`src/rtl/sitcpxg_pkg.sv`:
```
// Shared types and constants for the SiTCPXG TX arbiter.
package sitcpxg_pkg;
    typedef enum logic [1:0] {
        IDLE  = 2'd0,
        GRANT = 2'd1,
        GAP   = 2'd2
    } arb_state_e;

    localparam logic [3:0] TXB_IDLE = 4'd0;
    localparam logic [3:0] TXB_FULL = 4'd8;
    localparam int         BUDGET_W = 17;
endpackage

```
`src/rtl/sitcpxg_tx_arbiter_rr_pick.sv`:
```
// Combinational round-robin pick: first requester strictly after i_ptr, wrapping.
module rr_pick #(
    parameter int N  = 4,
    parameter int PW = (N > 1) ? $clog2(N) : 1
) (
    input  logic [N-1:0]  i_req,
    input  logic [PW-1:0] i_ptr,
    output logic [N-1:0]  o_gnt,
    output logic          o_any
);
    logic [PW-1:0] w_idx;

    // Scan from farthest to nearest so the nearest requester after i_ptr wins.
    always_comb begin
        o_gnt = '0;
        w_idx = '0;
        for (int k = N; k >= 1; k--) begin
            w_idx = PW'((int'(i_ptr) + k) % N);
            if (i_req[w_idx]) begin
                o_gnt        = '0;
                o_gnt[w_idx] = 1'b1;
            end
        end
    end

    assign o_any = |i_req;
endmodule

```
`src/rtl/sitcpxg_tx_arbiter.sv`:
```
// Round-robin arbiter sharing the SiTCPXG 64-bit TX stream between NUM_SRC sources,
// with a per-grant byte quantum, AFULL back-pressure and session gating.
module sitcpxg_tx_arbiter
    import sitcpxg_pkg::*;
#(
    parameter int NUM_SRC = 4,
    parameter int QUANTUM = 1024
) (
    input  logic                   CLK156M,
    input  logic                   RSTn,
    input  logic                   SiTCPXG_ESTABLISHED,
    input  logic                   SiTCPXG_TX_AFULL,
    output logic [63:0]            SiTCPXG_TX_D,
    output logic [3:0]             SiTCPXG_TX_B,
    input  logic [NUM_SRC-1:0]     SRC_EN,
    input  logic [NUM_SRC-1:0]     SRC_REQ,
    input  logic [NUM_SRC-1:0]     SRC_VLD,
    input  logic [NUM_SRC-1:0]     SRC_LAST,
    input  logic [64*NUM_SRC-1:0]  SRC_D,
    input  logic [4*NUM_SRC-1:0]   SRC_B,
    output logic [NUM_SRC-1:0]     SRC_RDY,
    output logic [NUM_SRC-1:0]     SRC_GNT,
    output logic                   BUSY
);
    localparam int                  PW      = (NUM_SRC > 1) ? $clog2(NUM_SRC) : 1;
    localparam logic [BUDGET_W-1:0] QBUDGET = BUDGET_W'(QUANTUM);

    arb_state_e          r_state;
    logic                r_est;
    logic                r_afull;
    logic [NUM_SRC-1:0]  r_gnt;
    logic [PW-1:0]       r_ptr;
    logic [BUDGET_W-1:0] r_budget;
    logic [63:0]         r_tx_d;
    logic [3:0]          r_tx_b;

    logic [NUM_SRC-1:0]  w_req;
    logic [NUM_SRC-1:0]  w_pick;
    logic                w_any;
    logic [63:0]         w_d;
    logic [3:0]          w_b;
    logic                w_vld;
    logic                w_last;
    logic [PW-1:0]       w_gidx;
    logic                w_req_g;
    logic                w_rdy;
    logic                w_acc;
    logic [BUDGET_W-1:0] w_budget_nxt;
    logic                w_exit;

    assign w_req = SRC_REQ & SRC_EN;

    rr_pick #(.N(NUM_SRC), .PW(PW)) u_pick (
        .i_req (w_req),
        .i_ptr (r_ptr),
        .o_gnt (w_pick),
        .o_any (w_any)
    );

    // AND-OR mux of the owner's beat; r_gnt is one-hot or zero.
    always_comb begin
        w_d    = '0;
        w_b    = '0;
        w_vld  = 1'b0;
        w_last = 1'b0;
        w_gidx = '0;
        for (int i = 0; i < NUM_SRC; i++) begin
            w_d    = w_d | (SRC_D[64*i +: 64] & {64{r_gnt[i]}});
            w_b    = w_b | (SRC_B[4*i +: 4] & {4{r_gnt[i]}});
            w_vld  = w_vld | (SRC_VLD[i] & r_gnt[i]);
            w_last = w_last | (SRC_LAST[i] & r_gnt[i]);
            if (r_gnt[i]) w_gidx = PW'(i);
        end
    end

    assign w_req_g      = |(w_req & r_gnt);
    assign w_rdy        = (r_state == GRANT) & r_est & ~r_afull;
    assign w_acc        = w_rdy & w_vld;
    // An oversize beat is taken whole; the budget floors at zero.
    assign w_budget_nxt = (BUDGET_W'(w_b) > r_budget) ? '0 : r_budget - BUDGET_W'(w_b);
    assign w_exit       = w_acc ? (w_last | (w_budget_nxt < BUDGET_W'(TXB_FULL))) : ~w_req_g;

    always_ff @(posedge CLK156M or negedge RSTn) begin
        if (!RSTn) begin
            r_state  <= IDLE;
            r_est    <= 1'b0;
            r_afull  <= 1'b0;
            r_gnt    <= '0;
            r_ptr    <= PW'(NUM_SRC - 1);
            r_budget <= '0;
            r_tx_d   <= '0;
            r_tx_b   <= TXB_IDLE;
        end else begin
            r_est   <= SiTCPXG_ESTABLISHED;
            r_afull <= SiTCPXG_TX_AFULL;
            r_tx_b  <= TXB_IDLE;
            // Zero-byte beats are swallowed: handshaked but never forwarded.
            if (w_acc && (w_b != TXB_IDLE)) begin
                r_tx_b <= w_b;
                r_tx_d <= w_d;
            end
            case (r_state)
                IDLE: begin
                    if (r_est && w_any) begin
                        r_gnt    <= w_pick;
                        r_budget <= QBUDGET;
                        r_state  <= GRANT;
                    end
                end
                GRANT: begin
                    if (!r_est) begin
                        r_gnt   <= '0;
                        r_state <= IDLE;
                    end else begin
                        if (w_acc) r_budget <= w_budget_nxt;
                        if (w_exit) begin
                            r_gnt   <= '0;
                            r_ptr   <= w_gidx;
                            r_state <= GAP;
                        end
                    end
                end
                GAP:     r_state <= IDLE;
                default: r_state <= IDLE;
            endcase
        end
    end

    assign SiTCPXG_TX_D = r_tx_d;
    assign SiTCPXG_TX_B = r_tx_b;
    assign SRC_RDY      = r_gnt & {NUM_SRC{w_rdy}};
    assign SRC_GNT      = r_gnt;
    assign BUSY         = (r_state != IDLE);
endmodule
```
`config.mk`:
```
export PLATFORM = asap7
export DESIGN_NAME = sitcpxg_tx_arbiter
export DESIGN_NICKNAME = d
export VERILOG_FILES = /design/src/rtl/sitcpxg_pkg.sv /design/src/rtl/sitcpxg_tx_arbiter_rr_pick.sv /design/src/rtl/sitcpxg_tx_arbiter.sv
export SDC_FILE = /design/constraint.sdc
export NUM_CORES = 1
export LEC_CHECK = 0
export ABC_CLOCK_PERIOD_IN_PS = 505
export BUFFER_PORTS_ARGS = -buffer_cell BUFx2_ASAP7_75t_R
export CAP_MARGIN = 20
export CELL_PAD_IN_SITES_DETAIL_PLACEMENT = 0
export CELL_PAD_IN_SITES_GLOBAL_PLACEMENT = 2
export CORE_MARGIN = 1.2
export CORE_UTILIZATION = 31
export CORNER = BC
export CTS_CLUSTER_DIAMETER = 5
export CTS_CLUSTER_SIZE = 20
export DETAILED_ROUTE_END_ITERATION = 12
export HOLD_SLACK_MARGIN = 2.0
export MAX_ROUTING_LAYER = M5
export PLACE_DENSITY_LB_ADDON = 0.12
export SYNTH_ARGS = -nofsm -noshare
export SYNTH_HDL_FRONTEND = slang
export SYNTH_HIERARCHICAL = 1
export SYNTH_MINIMUM_KEEP_SIZE = 0
export SYNTH_SLANG_ARGS = --single-unit
```
`constraint.sdc`:
```
# times in ps, capacitances in fF
create_clock -name CLK156M -period 505 [get_ports CLK156M]
set_input_delay 25.25 -clock CLK156M [delete_from_list [all_inputs] [get_ports CLK156M]]
set_output_delay 25.25 -clock CLK156M [all_outputs]
set_load 5 [all_outputs]
```
==> impl_metrics.tcl, run 1 <==
set metrics [dict create \
    synth.cells.most_frequent "DFFASRHQNx1_ASAP7_75t_R (95), AO21x1_ASAP7_75t_R (88), INVx1_ASAP7_75t_R (85), OA21x2_ASAP7_75t_R (85), AO22x1_ASAP7_75t_R (76)" \
    floorplan_die_height_um 20.0 \
    dominant_cells_by_area_after_synthesis "DFFASRHQNx1_ASAP7_75t_R (38%), AO22x1_ASAP7_75t_R (10%), AO221x1_ASAP7_75t_R (10%), OA21x2_ASAP7_75t_R (9.1%), AO21x1_ASAP7_75t_R (8.1%)" \
    grt-ovfl-total 0 \
    cp_max_fo 15 \
    ys_types 39 \
    totalWireLength_mm 3.38 \
    vdd_ir_drop_max_uv 5340 \
    synth-main-ff-cell "DFFASRHQNx1_ASAP7_75t_R" \
    wire_per_inst_um 2.59 \
    ys_warn_count 33 \
    cts_htree_levels 3 \
    hold_path_depth 3 \
    finalHoldViolations 0 \
    cell_with_the_most_instances_after_synthesis "DFFASRHQNx1_ASAP7_75t_R" \
    synth_largest_type_area_fraction_pct 37.7 \
    remaining_drc_errors 0 \
    worst_setup_hold_path_clk_slew_ps 23 \
    fp.dieW_um 20.0 \
    drive_above_1_share_pct 50.5 \
    critical-path-max-stage-delay_ps 54 \
    grt_use_total_pct 12.8 \
    share_clk_of_total_power_pct 8.3 \
    setup_violations 0 \
    timing_worst_setup_path_type "reg -> reg" \
    arrival_time_of_data_at_the_critical_path_endpoint_ps 376 \
    power.total_uw 2160 \
    place.port_buffers 368 \
    synthesis.area_per_instance_sq_um 0.138 \
    async_flop_share_pct 100 \
    path_common_cell "OA211x2_ASAP7_75t_R" \
    worst_pin_slew_ps 233 \
    utilization_pct 43.7 \
    global_route_wire_length_before_repair_mm 5.00 \
    first_iter_violations 295 \
    timing.critical_path.slowest_stage_cell "DFFASRHQNx1_ASAP7_75t_R" \
    clock-root-buffer "BUFx4_ASAP7_75t_R" \
    power-per-cell-area_nw_per_um2 16300 \
    finClkSkew_ps 4.06 \
    clk-insertion-delay-late_ps 51 \
    min_path_type "in -> reg" \
    swShare_pct 46.1 \
    cts_num_sinks 95 \
    cp_cell_sequence "INVx2 -> AO22x1 -> OR2x2 -> FAx1 -> INVx1 -> OA21x2 -> OA211x2 -> OA31x2 -> OA211x2 -> AOI211x1 -> AO21x2" \
    maxSlewViolCount 0 \
    finalCriticalPeriod_ps 338 \
    fin_setup_tns_ps 0 \
    vias_in_the_first_global_route 8512 \
    unrepaired_setup_endpoints_after_global_routing "false" \
    dieArea_sq_um 398 \
    start_util_pct 31.6 \
    clock_path_buffers 2 \
    antenna_cells_inserted 0 \
    globalplace.congestion 0.637 \
    firstDrtPassIters 4 \
    achievable-frequency_mhz 2960 \
    postSynthCellCount 694 \
    mappedNetlistArea_sq_um 95.6 \
    ys_seq_elements 95 \
    timing.final.crit_share_pct 67.0 \
    tritoncts "done" \
    power.net_switching_uw 995 \
    reg2reg_depth 11 \
    outcome "finished clean" \
    via_count 9379 \
    area_delta_synth_final_pct 38.2 \
    ys_seq_area_share_pct 37.7 \
    rows 64 \
    post_drt_via_cell_ratio 7.20 \
    whs_ps 3.27 \
    comb_power_share_pct 70.4 \
    synth.largest_area_cell "DFFASRHQNx1_ASAP7_75t_R" \
    floorplan.core_area_sq_um 302 \
    fin_nets 1463 \
    cap_viol_max_count 0 \
    worstSetupEndpointType "flip-flop" \
    setup.worst_path.start_class "flip-flop" \
    power_report.internal_total_uw 1170 \
    p_leak_uw 0.0638 \
    route.antenna.remaining_nets 0 \
    hpwlAfterDp_mm 2.51 \
    pin_count_of_the_biggest_net_entering_global_routing 68 \
    cp.required_ps 542 \
    slew_headroom_pct 27.1 \
    cts_buffers 9 \
    share_seq_of_total_power_pct 21.2 \
    io-pin-count 369 \
]
## worst max-delay path, delay by kind of cell, from the launching register on
kind / cells / cell delay, ps
adder cells (fa/ha/maj): 1 / 18
buffers and inverters: 2 / 43
flip-flops: 1 / 54
AO/OA/AOI/OAI: 7 / 182
AND/OR/NAND/NOR: 1 / 23
## through the flow
stage / cells / setup WS [ps] / area [sq um]
3_3_place_gp: 1231 / 173 / 126
4_1_cts: 1297 / 168 / 132
6_report: 1303 / 167 / 132
5_1_grt: 1303 / 155 / 132
3_5_place_dp: 1231 / 172 / 126
2_1_floorplan: 788 / 190 / 99.7
## kinds of logic after synthesis
group	after synthesis	synth area share [%]
compound gates	367	44.9
xor+xnor	4	0.671
fa+ha+maj	1	0.214
buf+inv	152	9.40
flops	95	37.7
other cells	1	0.0458
simple gates	74	7.09
## layout by cell type (no fill, tap or decap), drive strengths merged, types with 2 or more instances in the layout
cell type	count
OA21	85
AND3	16
AO22	78
AO32	2
TIEHI	95
AOI21	6
OAI21	13
AND4	3
AO221	66
NAND2	6
NOR2	11
INV	95
OR4	2
AND5	5
AND2	17
BUF	444
OR2	6
OA211	12
OAI22	5
OR3	7
DFFASRHQN	95
AO211	3
AO21	92
XNOR2	3
OA31	3
## final cells by class
type,count,area [sq um]
clock buffers,11,1.33
clock inverters,5,0.481
fillers,1679,170
inverters,90,4.07
multi-input cells,446,50.6
flip-flops and latches,95,36.0
well taps,128,3.73
tie cells,95,4.16
repair buffers,433,31.8
## routing by layer
metal  GRT usage [%]  routed length (um)
M7                 -                   0
M6                 -                   0
M5              4.29                 224
M4              3.17                 310
M3              17.4                1430
M2              23.8                1410
## power groups by stage
stage / Combinational (uW) / Sequential (uW) / Clock [uW]
global route: 1590 / 465 / 191
detailed placement: 1500 / 467 / 0
global placement: 1510 / 467 / 0
CTS: 1530 / 459 / 184
floorplan: 1260 / 459 / 0
finish: 1520 / 459 / 180
## worst paths after layout
check	startpoint	to	slack, ps
setup / recovery	SRC_GNT[3]$_DFFE_PN0P_	SRC_GNT[0]$_DFFE_PN0P_	167
hold reg to reg	r_budget[15]$_DFFE_PN0P_	r_budget[15]$_DFFE_PN0P_	44
min in group asynchronous	RSTn	SiTCPXG_TX_D[20]$_DFFE_PN0P_	7
hold / removal	SRC_D[86]	SiTCPXG_TX_D[22]$_DFFE_PN0P_	3
setup reg to reg	SRC_GNT[3]$_DFFE_PN0P_	SRC_GNT[0]$_DFFE_PN0P_	167
max in group asynchronous	RSTn	r_ptr[1]$_DFFE_PN1P_	370
## sequential cells by signal, summed over array words and instances (netlist names)
register	count
r_ptr	2
SiTCPXG_TX_B	4
r_afull	1
r_budget	17
SRC_GNT	4
r_state	2
SiTCPXG_TX_D	64
r_est	1
## repair_timing
action	CTS	global route
gates resized for setup	0	0
setup buffers	0	0
hold endpoints to repair	41	7
setup endpoints to repair	0	0
hold buffers	50	6
No activity file was read; power rests on OpenSTA's default activity.
==> run 2, diff against run 1 <==
--- a/config.mk
+++ b/config.mk
@@ -5,13 +5,14 @@
 export SDC_FILE = /design/constraint.sdc
 export NUM_CORES = 1
 export LEC_CHECK = 0
-export ABC_CLOCK_PERIOD_IN_PS = 505
+export ABC_AREA = 1
+export ABC_CLOCK_PERIOD_IN_PS = 335
 export BUFFER_PORTS_ARGS = -buffer_cell BUFx2_ASAP7_75t_R
 export CAP_MARGIN = 20
 export CELL_PAD_IN_SITES_DETAIL_PLACEMENT = 0
 export CELL_PAD_IN_SITES_GLOBAL_PLACEMENT = 2
 export CORE_MARGIN = 1.2
-export CORE_UTILIZATION = 31
+export CORE_UTILIZATION = 30
 export CORNER = BC
 export CTS_CLUSTER_DIAMETER = 5
 export CTS_CLUSTER_SIZE = 20
==> constraint.sdc (replaced) <==
# times in ps, capacitances in fF
create_clock -name CLK156M -period 335 [get_ports CLK156M]
set_input_delay 16.75 -clock CLK156M [delete_from_list [all_inputs] [get_ports CLK156M]]
set_output_delay 16.75 -clock CLK156M [all_outputs]
set_load 5 [all_outputs]
==> impl_metrics.tcl, run 2 <==
set metrics [dict create \
    totalWireLength_mm 3.68 \
    p_leak_uw 0.0803 \
    wire_per_inst_um 2.32 \
    first_iter_violations 298 \
    grt_use_total_pct 12.6 \
    setup.worst_path.start_class "flip-flop" \
    numPlacedInstances 1390 \
    ys_types 37 \
    ys_warn_count 33 \
    share_seq_of_total_power_pct 21.1 \
    timing_worst_setup_path_type "reg -> reg" \
    cap_viol_max_count 0 \
    rows 68 \
    filler_cell_count 2005 \
    sequential_cell_area_sq_um 36.0 \
    post_synth_and_or_nand_nor_area_fraction_pct 21.0 \
    timing.critical_path.slowest_stage_cell "DFFASRHQNx1_ASAP7_75t_R" \
    grt-ovfl-total 0 \
    path_common_cell "NAND2x1_ASAP7_75t_R" \
    globalplace.congestion 0.626 \
    area_delta_synth_final_pct 46.8 \
    synth.largest_area_cell "DFFASRHQNx1_ASAP7_75t_R" \
    fp.dieW_um 21.2 \
    floorplan.core_area_sq_um 343 \
    timing.final.crit_share_pct 99.8 \
    finClkSkew_ps 3.86 \
    worst_setup_hold_path_clk_slew_ps 22 \
    power_report.internal_total_uw 2030 \
    cts_num_sinks 95 \
    synthesis.area_per_instance_sq_um 0.130 \
    cts_htree_levels 3 \
    ys_seq_elements 95 \
    io-pin-count 369 \
    fin_setup_tns_ps 0 \
    fin_nets 1739 \
    unrepaired_setup_endpoints_after_global_routing "true" \
    m4RoutedLength_um 305 \
    maxSlewViolCount 0 \
    finalHoldViolations 0 \
    place_worst_setup_slack_ps -1.06 \
    worst_pin_slew_ps 135 \
    hpwlAfterDp_mm 2.90 \
    antenna_cells_inserted 0 \
    outcome "finished clean" \
    min_path_type "in -> reg" \
    synth_largest_type_area_fraction_pct 34.1 \
    largest_register_ff_count 64 \
    firstDrtPassIters 5 \
    postSynthCellCount 811 \
    synth.cells.most_frequent "INVx1_ASAP7_75t_R (131), NOR2x1_ASAP7_75t_R (112), DFFASRHQNx1_ASAP7_75t_R (95)" \
    clock_path_buffers 2 \
    clock-root-buffer "BUFx4_ASAP7_75t_R" \
    worstSetupEndpointType "flip-flop" \
    vias_in_the_first_global_route 9695 \
    swShare_pct 46.5 \
    tritoncts "done" \
    power.net_switching_uw 1760 \
    yosys.area_share.adder_pct 0.193 \
    setup_violations 0 \
    async_flop_share_pct 100 \
    global_route_wire_length_before_repair_mm 5.54 \
    leading_cell_type_in_the_layout_fill_and_taps_excluded "BUFx2_ASAP7_75t_R" \
    synth-compound-area-share_pct 33.0 \
    cell_with_the_most_instances_after_synthesis "INVx1_ASAP7_75t_R" \
    utilization_pct 45.2 \
    final_cell_mix "BUFx2_ASAP7_75t_R (543), INVx1_ASAP7_75t_R (124), NOR2x1_ASAP7_75t_R (111)" \
    via_count 10300 \
    mappedNetlistArea_sq_um 106 \
    ys_seq_area_share_pct 34.1 \
    multiInputGateArea_sq_um 58.7 \
    pin_count_of_the_biggest_net_entering_global_routing 45 \
    start_util_pct 30.8 \
    achievable-frequency_mhz 2990 \
    worst_path_dominant_cell_family "simple AND/OR/NAND/NOR gates" \
    cts_buffers 9 \
    instances_no_fill 1587 \
    dieArea_sq_um 448 \
    m3RoutedLength_mm 1.70 \
    cp.required_ps 373 \
    clk-insertion-delay-late_ps 51 \
    finalCriticalPeriod_ps 334 \
    slew_headroom_pct 57.9 \
    critical-path-max-stage-delay_ps 57 \
    place.port_buffers 368 \
    power-per-cell-area_nw_per_um2 24500 \
    vdd_ir_drop_max_uv 5460 \
    dominant_cells_by_area_after_synthesis "DFFASRHQNx1_ASAP7_75t_R (34%), NOR2x1_ASAP7_75t_R (9.3%), AO221x1_ASAP7_75t_R (8.8%), AO22x1_ASAP7_75t_R (8.3%), AO21x1_ASAP7_75t_R (5.8%)" \
    synth_xor_area_share_pct 1.23 \
    floorplan_die_height_um 21.2 \
    drive_above_1_share_pct 45.8 \
    cp_cell_sequence "INVx6 -> NAND2x2 -> NAND2x2 -> NOR2x1 -> INVx2 -> FAx1 -> AOI211x1 -> OAI21x1 -> INVx1 -> NAND2x1 -> XOR2x2 -> NAND2x1 -> OAI21x1 -> AOI21x1 -> BUFx3 -> OR4x1 -> NAND2x1" \
    route.antenna.remaining_nets 0 \
    share_clk_of_total_power_pct 7.4 \
    post_drt_via_cell_ratio 6.49 \
    arrival_time_of_data_at_the_critical_path_endpoint_ps 372 \
    synth-main-ff-cell "DFFASRHQNx1_ASAP7_75t_R" \
    remaining_drc_errors 0 \
    m2_length_mm 1.43 \
    power.total_uw 3790 \
    layout_setup_ws_ps 0.620 \
    largest_family_of_logic_cells_by_synthesized_area "compound AO/OA/AOI/OAI gates" \
    cp_max_fo 4 \
    timing.critical_path.buf_inv 4 \
    comb_power_share_pct 71.5 \
]
-- run 2: changes by cell type after synthesis, sizes merged, moves of 8 or more --
cell   delta
INV      +44
OA21     -75
AOI21    +12
AND3      -8
AO32     +11
AO22     -11
NOR3      +9
AO21     -22
NAND2    +48
NAND3    +13
OA211    -11
NOR2    +104
OAI21    +14
-- run 2: per-layer routing --
layer	GRT usage [%]	vias up	share of wire, %
M4	3.03	232	8.3
M5	4.18	0	6.6
M3	18.6	657	46
M7	-	-	0
M6	-	0	0
M2	21.7	5414	39
M1	-	3993	-
-- run 2: area by class of cell --
| cell class | count | area share [%] |
|---|---|---|
| inverter | 134 | 3.94 |
| tap | 136 | 2.56 |
| tie | 95 | 2.68 |
| clock buffer | 13 | 1.05 |
| sequential | 95 | 23.2 |
| multi-input combinational | 522 | 37.9 |
| timing repair buffer | 589 | 28.4 |
| clock inverter | 3 | 0.179 |
-- run 2: timing repair --
action,CTS,global route
pin swaps,1,11
gates resized for setup,0,5
hold buffers,165,9
endpoints found under the hold margin,100,9
setup endpoints to repair,6,9
setup buffers,0,7
-- run 2: per-stage QoR --
step,hold WS [ps],instance area (sq um)
final,6.11,155
after global routing,2.17,155
after CTS,2.06,153
after detailed placement,17.9,140
after global placement,17.9,140
after floorplan,-9.04,110
-- run 2: worst reg2reg max path, delay by kind of cell, from the launching register on --
kind,cells,stage delay [ps]
AO/OA/AOI/OAI,4,76
XOR/XNOR,1,28
adder cells (fa/ha/maj),1,22
buffers and inverters,4,51
flip-flops,1,57
AND/OR/NAND/NOR,7,88
-- run 2: kinds of logic (layout without fill, tap and decap cells) --
| family | count (synthesis) | count (layout) |
|---|---|---|
| buffers and inverters | 193 | 739 |
| xor gates and xnor gates | 8 | 8 |
| AOI/OAI and AO/OA | 287 | 287 |
| other | 1 | 95 |
| and+or+nand+nor | 226 | 226 |
| DFF | 95 | 95 |
| adders and majority gates | 1 | 1 |
-- run 2: worst paths after layout --
path,start,to,slack [ps],cells after the start
max reg2reg,SRC_GNT[3]$_DFFE_PN0P_,r_ptr[0]$_DFFE_PN1P_,0.6,17
min reg2reg,r_budget[5]$_DFFE_PN0P_,r_budget[5]$_DFFE_PN0P_,40,1
max in group asynchronous,RSTn,SiTCPXG_TX_D[42]$_DFFE_PN0P_,252,4
min in group asynchronous,RSTn,SRC_GNT[1]$_DFFE_PN0P_,6,3
min,SRC_D[56],SiTCPXG_TX_D[56]$_DFFE_PN0P_,6,4
max,SRC_GNT[3]$_DFFE_PN0P_,r_ptr[0]$_DFFE_PN1P_,0.6,17
-- run 2: power by group through the flow --
| stage | clock network (uW) | logic, uW | registers (uW) |
|---|---|---|---|
| detailed placement | 0 | 2450 | 812 |
| CTS | 290 | 2690 | 800 |
| global route | 304 | 2840 | 811 |
| finish | 280 | 2710 | 798 |
| floorplan | 0 | 1940 | 788 |
| global placement | 0 | 2460 | 810 |
==> run 3, diff against run 2 <==
--- a/config.mk
+++ b/config.mk
@@ -11,7 +11,6 @@
 export CAP_MARGIN = 20
 export CELL_PAD_IN_SITES_DETAIL_PLACEMENT = 0
 export CELL_PAD_IN_SITES_GLOBAL_PLACEMENT = 2
-export CORE_MARGIN = 1.2
 export CORE_UTILIZATION = 30
 export CORNER = BC
 export CTS_CLUSTER_DIAMETER = 5
==> impl_metrics.tcl, run 3 (synthesis results as in run 2) <==
set metrics [dict create \
    outcome "finished clean" \
    unrepaired_setup_endpoints_after_global_routing "true" \
    setup.worst_path.start_class "flip-flop" \
    rows 69 \
    area_delta_synth_final_pct 47.1 \
    place.port_buffers 368 \
    clock_path_buffers 2 \
    timing.final.crit_share_pct 98.4 \
    arrival_time_of_data_at_the_critical_path_endpoint_ps 370 \
    cp_max_fo 31 \
    place_worst_setup_slack_ps -0.504 \
    min_path_type "in -> reg" \
    grt_use_total_pct 12.6 \
    clk-insertion-delay-late_ps 52 \
    achievable-frequency_mhz 3030 \
    firstDrtPassIters 4 \
    fin_nets 1742 \
    antenna_cells_inserted 0 \
    pin_count_of_the_biggest_net_entering_global_routing 46 \
    fp.dieW_um 20.8 \
    m2_length_mm 1.41 \
    m4RoutedLength_um 262 \
    timing_worst_setup_path_type "reg -> reg" \
    grt-ovfl-total 0 \
    hold_path_depth 5 \
    floorplan_die_height_um 20.8 \
    route.antenna.remaining_nets 0 \
    wire_per_inst_um 2.19 \
    io-pin-count 369 \
    setup_violations 0 \
    via_count 10300 \
    cts_buffers 9 \
    floorplan.core_area_sq_um 348 \
    maxSlewViolCount 0 \
    worst_pin_slew_ps 175 \
    reg2reg_depth 17 \
    drive_above_1_share_pct 46.1 \
    finClkSkew_ps 4.81 \
    dr.max_layer_used "M5" \
    clock-root-buffer "BUFx4_ASAP7_75t_R" \
    vias_in_the_first_global_route 9753 \
    dieArea_sq_um 431 \
    power-per-cell-area_nw_per_um2 24600 \
    cts_htree_levels 3 \
    totalWireLength_mm 3.49 \
    slew_headroom_pct 45.4 \
    post_drt_via_cell_ratio 6.47 \
    first_iter_violations 333 \
    critical_path.reg2reg.startpoint "SRC_GNT[3]$_DFFE_PN0P_" \
    final_cell_mix "BUFx2_ASAP7_75t_R (544), INVx1_ASAP7_75t_R (122), NOR2x1_ASAP7_75t_R (111)" \
    filler_cell_count 2015 \
    tritoncts "done" \
    remaining_drc_errors 0 \
    cap_viol_max_count 0 \
    worstSetupEndpointType "flip-flop" \
    postPlaceCellArea_sq_um 140 \
    cts_num_sinks 95 \
    holdPathEnd "SiTCPXG_TX_B[0]$_DFF_PN0_" \
    capturing_point_of_the_worst_reg2reg_path "SRC_GNT[2]$_DFFE_PN0P_" \
    design_area_sq_um 155 \
    layout_setup_ws_ps 5.50 \
    m3RoutedLength_mm 1.57 \
    leading_cell_type_in_the_layout_fill_and_taps_excluded "BUFx2_ASAP7_75t_R" \
    vdd_ir_drop_max_uv 5260 \
    globalplace.congestion 0.595 \
    start_util_pct 30.3 \
    cp.required_ps 376 \
    p_leak_uw 0.0804 \
    hpwlAfterDp_mm 2.74 \
    global_route_wire_length_before_repair_mm 5.26 \
    worstHoldStart "SRC_VLD[2]" \
    finalCriticalPeriod_ps 329 \
    finalHoldViolations 0 \
    regToRegSetupSlack_ps 6 \
    largest_register_ff_count 64 \
    worst_setup_hold_path_clk_slew_ps 23 \
]
[run 3: cell count changes in the layout (fill, tap and decap cells not counted), moves of 2 or more]
cell / change
BUFx3_ASAP7_75t_R: +7
BUFx6f_ASAP7_75t_R: -4
INVx1_ASAP7_75t_R: -2
INVx2_ASAP7_75t_R: +2
[run 3: area by class of cell]
class                      instances  area, sq um  share of cell area (%)
clock buffer                      15         1.88                    1.21
clock inverter                     1       0.0875                  0.0563
inverter                         134         6.14                    3.95
multi-input combinational        522         58.8                    37.9
sequential                        95         36.0                    23.2
tap                              138         4.02                    2.59
tie                               95         4.16                    2.68
timing repair buffer             592         44.2                    28.5
[run 3: metal layers]
metal / GRT usage (%) / up-vias
M7: - / -
M6: - / 0
M5: 4.34 / 0
M4: 2.43 / 237
M3: 18.2 / 637
M2: 22.6 / 5424
M1: - / 3999
[run 3: worst max-delay path, stage by stage, from the launching register on]
cell and delay, ps:
DFFASRHQNx1_ASAP7_75t_R 58, INVx6_ASAP7_75t_R 12, BUFx10_ASAP7_75t_R 19, NAND2x1_ASAP7_75t_R 9, NAND2x1_ASAP7_75t_R 17, NOR3x1_ASAP7_75t_R 15, BUFx3_ASAP7_75t_R 20, AOI21x1_ASAP7_75t_R 11
NAND2x1_ASAP7_75t_R 10, AOI21x1_ASAP7_75t_R 15, BUFx3_ASAP7_75t_R 19, AO21x1_ASAP7_75t_R 15, AOI21x1_ASAP7_75t_R 9, NOR2x1_ASAP7_75t_R 13, AOI21x1_ASAP7_75t_R 17, OAI21x1_ASAP7_75t_R 28
NAND3x1_ASAP7_75t_R 12, NAND2x1_ASAP7_75t_R 11
[run 3: how the worst max path moves through the flow]
stage                            from  slack, ps                endpoint  cells after the start
2_1_floorplan  SRC_GNT[2]$_DFFE_PN0P_        -38  SRC_GNT[0]$_DFFE_PN0P_                     21
3_3_place_gp   SRC_GNT[3]$_DFFE_PN0P_          2  SRC_GNT[2]$_DFFE_PN0P_                     18
3_5_place_dp   SRC_GNT[3]$_DFFE_PN0P_       -0.5  SRC_GNT[2]$_DFFE_PN0P_                     18
4_1_cts        SRC_GNT[3]$_DFFE_PN0P_       -0.6  SRC_GNT[2]$_DFFE_PN0P_                     17
5_1_grt        SRC_GNT[3]$_DFFE_PN0P_         -9  SRC_GNT[2]$_DFFE_PN0P_                     18
6_report       SRC_GNT[3]$_DFFE_PN0P_          6  SRC_GNT[2]$_DFFE_PN0P_                     17
[run 3: where the power goes]
part,internal (uW),switching [uW],leakage [uW]
combinational,1270,1460,0.0677
sequential,655,142,0.0111
clock,141,146,0.00160
total,2060,1750,0.0804
[run 3: repair_timing]
item / CTS / global route
pin swaps: 7 / 11
gates resized for setup: 2 / 6
setup buffers: 2 / 4
endpoints found under the hold margin: 100 / 4
hold buffers: 171 / 3
setup endpoints to repair: 4 / 9
[run 3: stage by stage]
stage	total power, uW	std cells	hold WS [ps]	utilization, %	TNS (ps)
finish	3810	1592	5.80	44.6	0
global route	3970	1592	2.13	44.6	-42.5
CTS	3800	1585	2.15	44.4	-0.551
detailed placement	3240	1396	17.9	40.2	-0.504
global placement	3250	1396	17.9	40.2	0
floorplan	2720	905	-9.04	-	-256
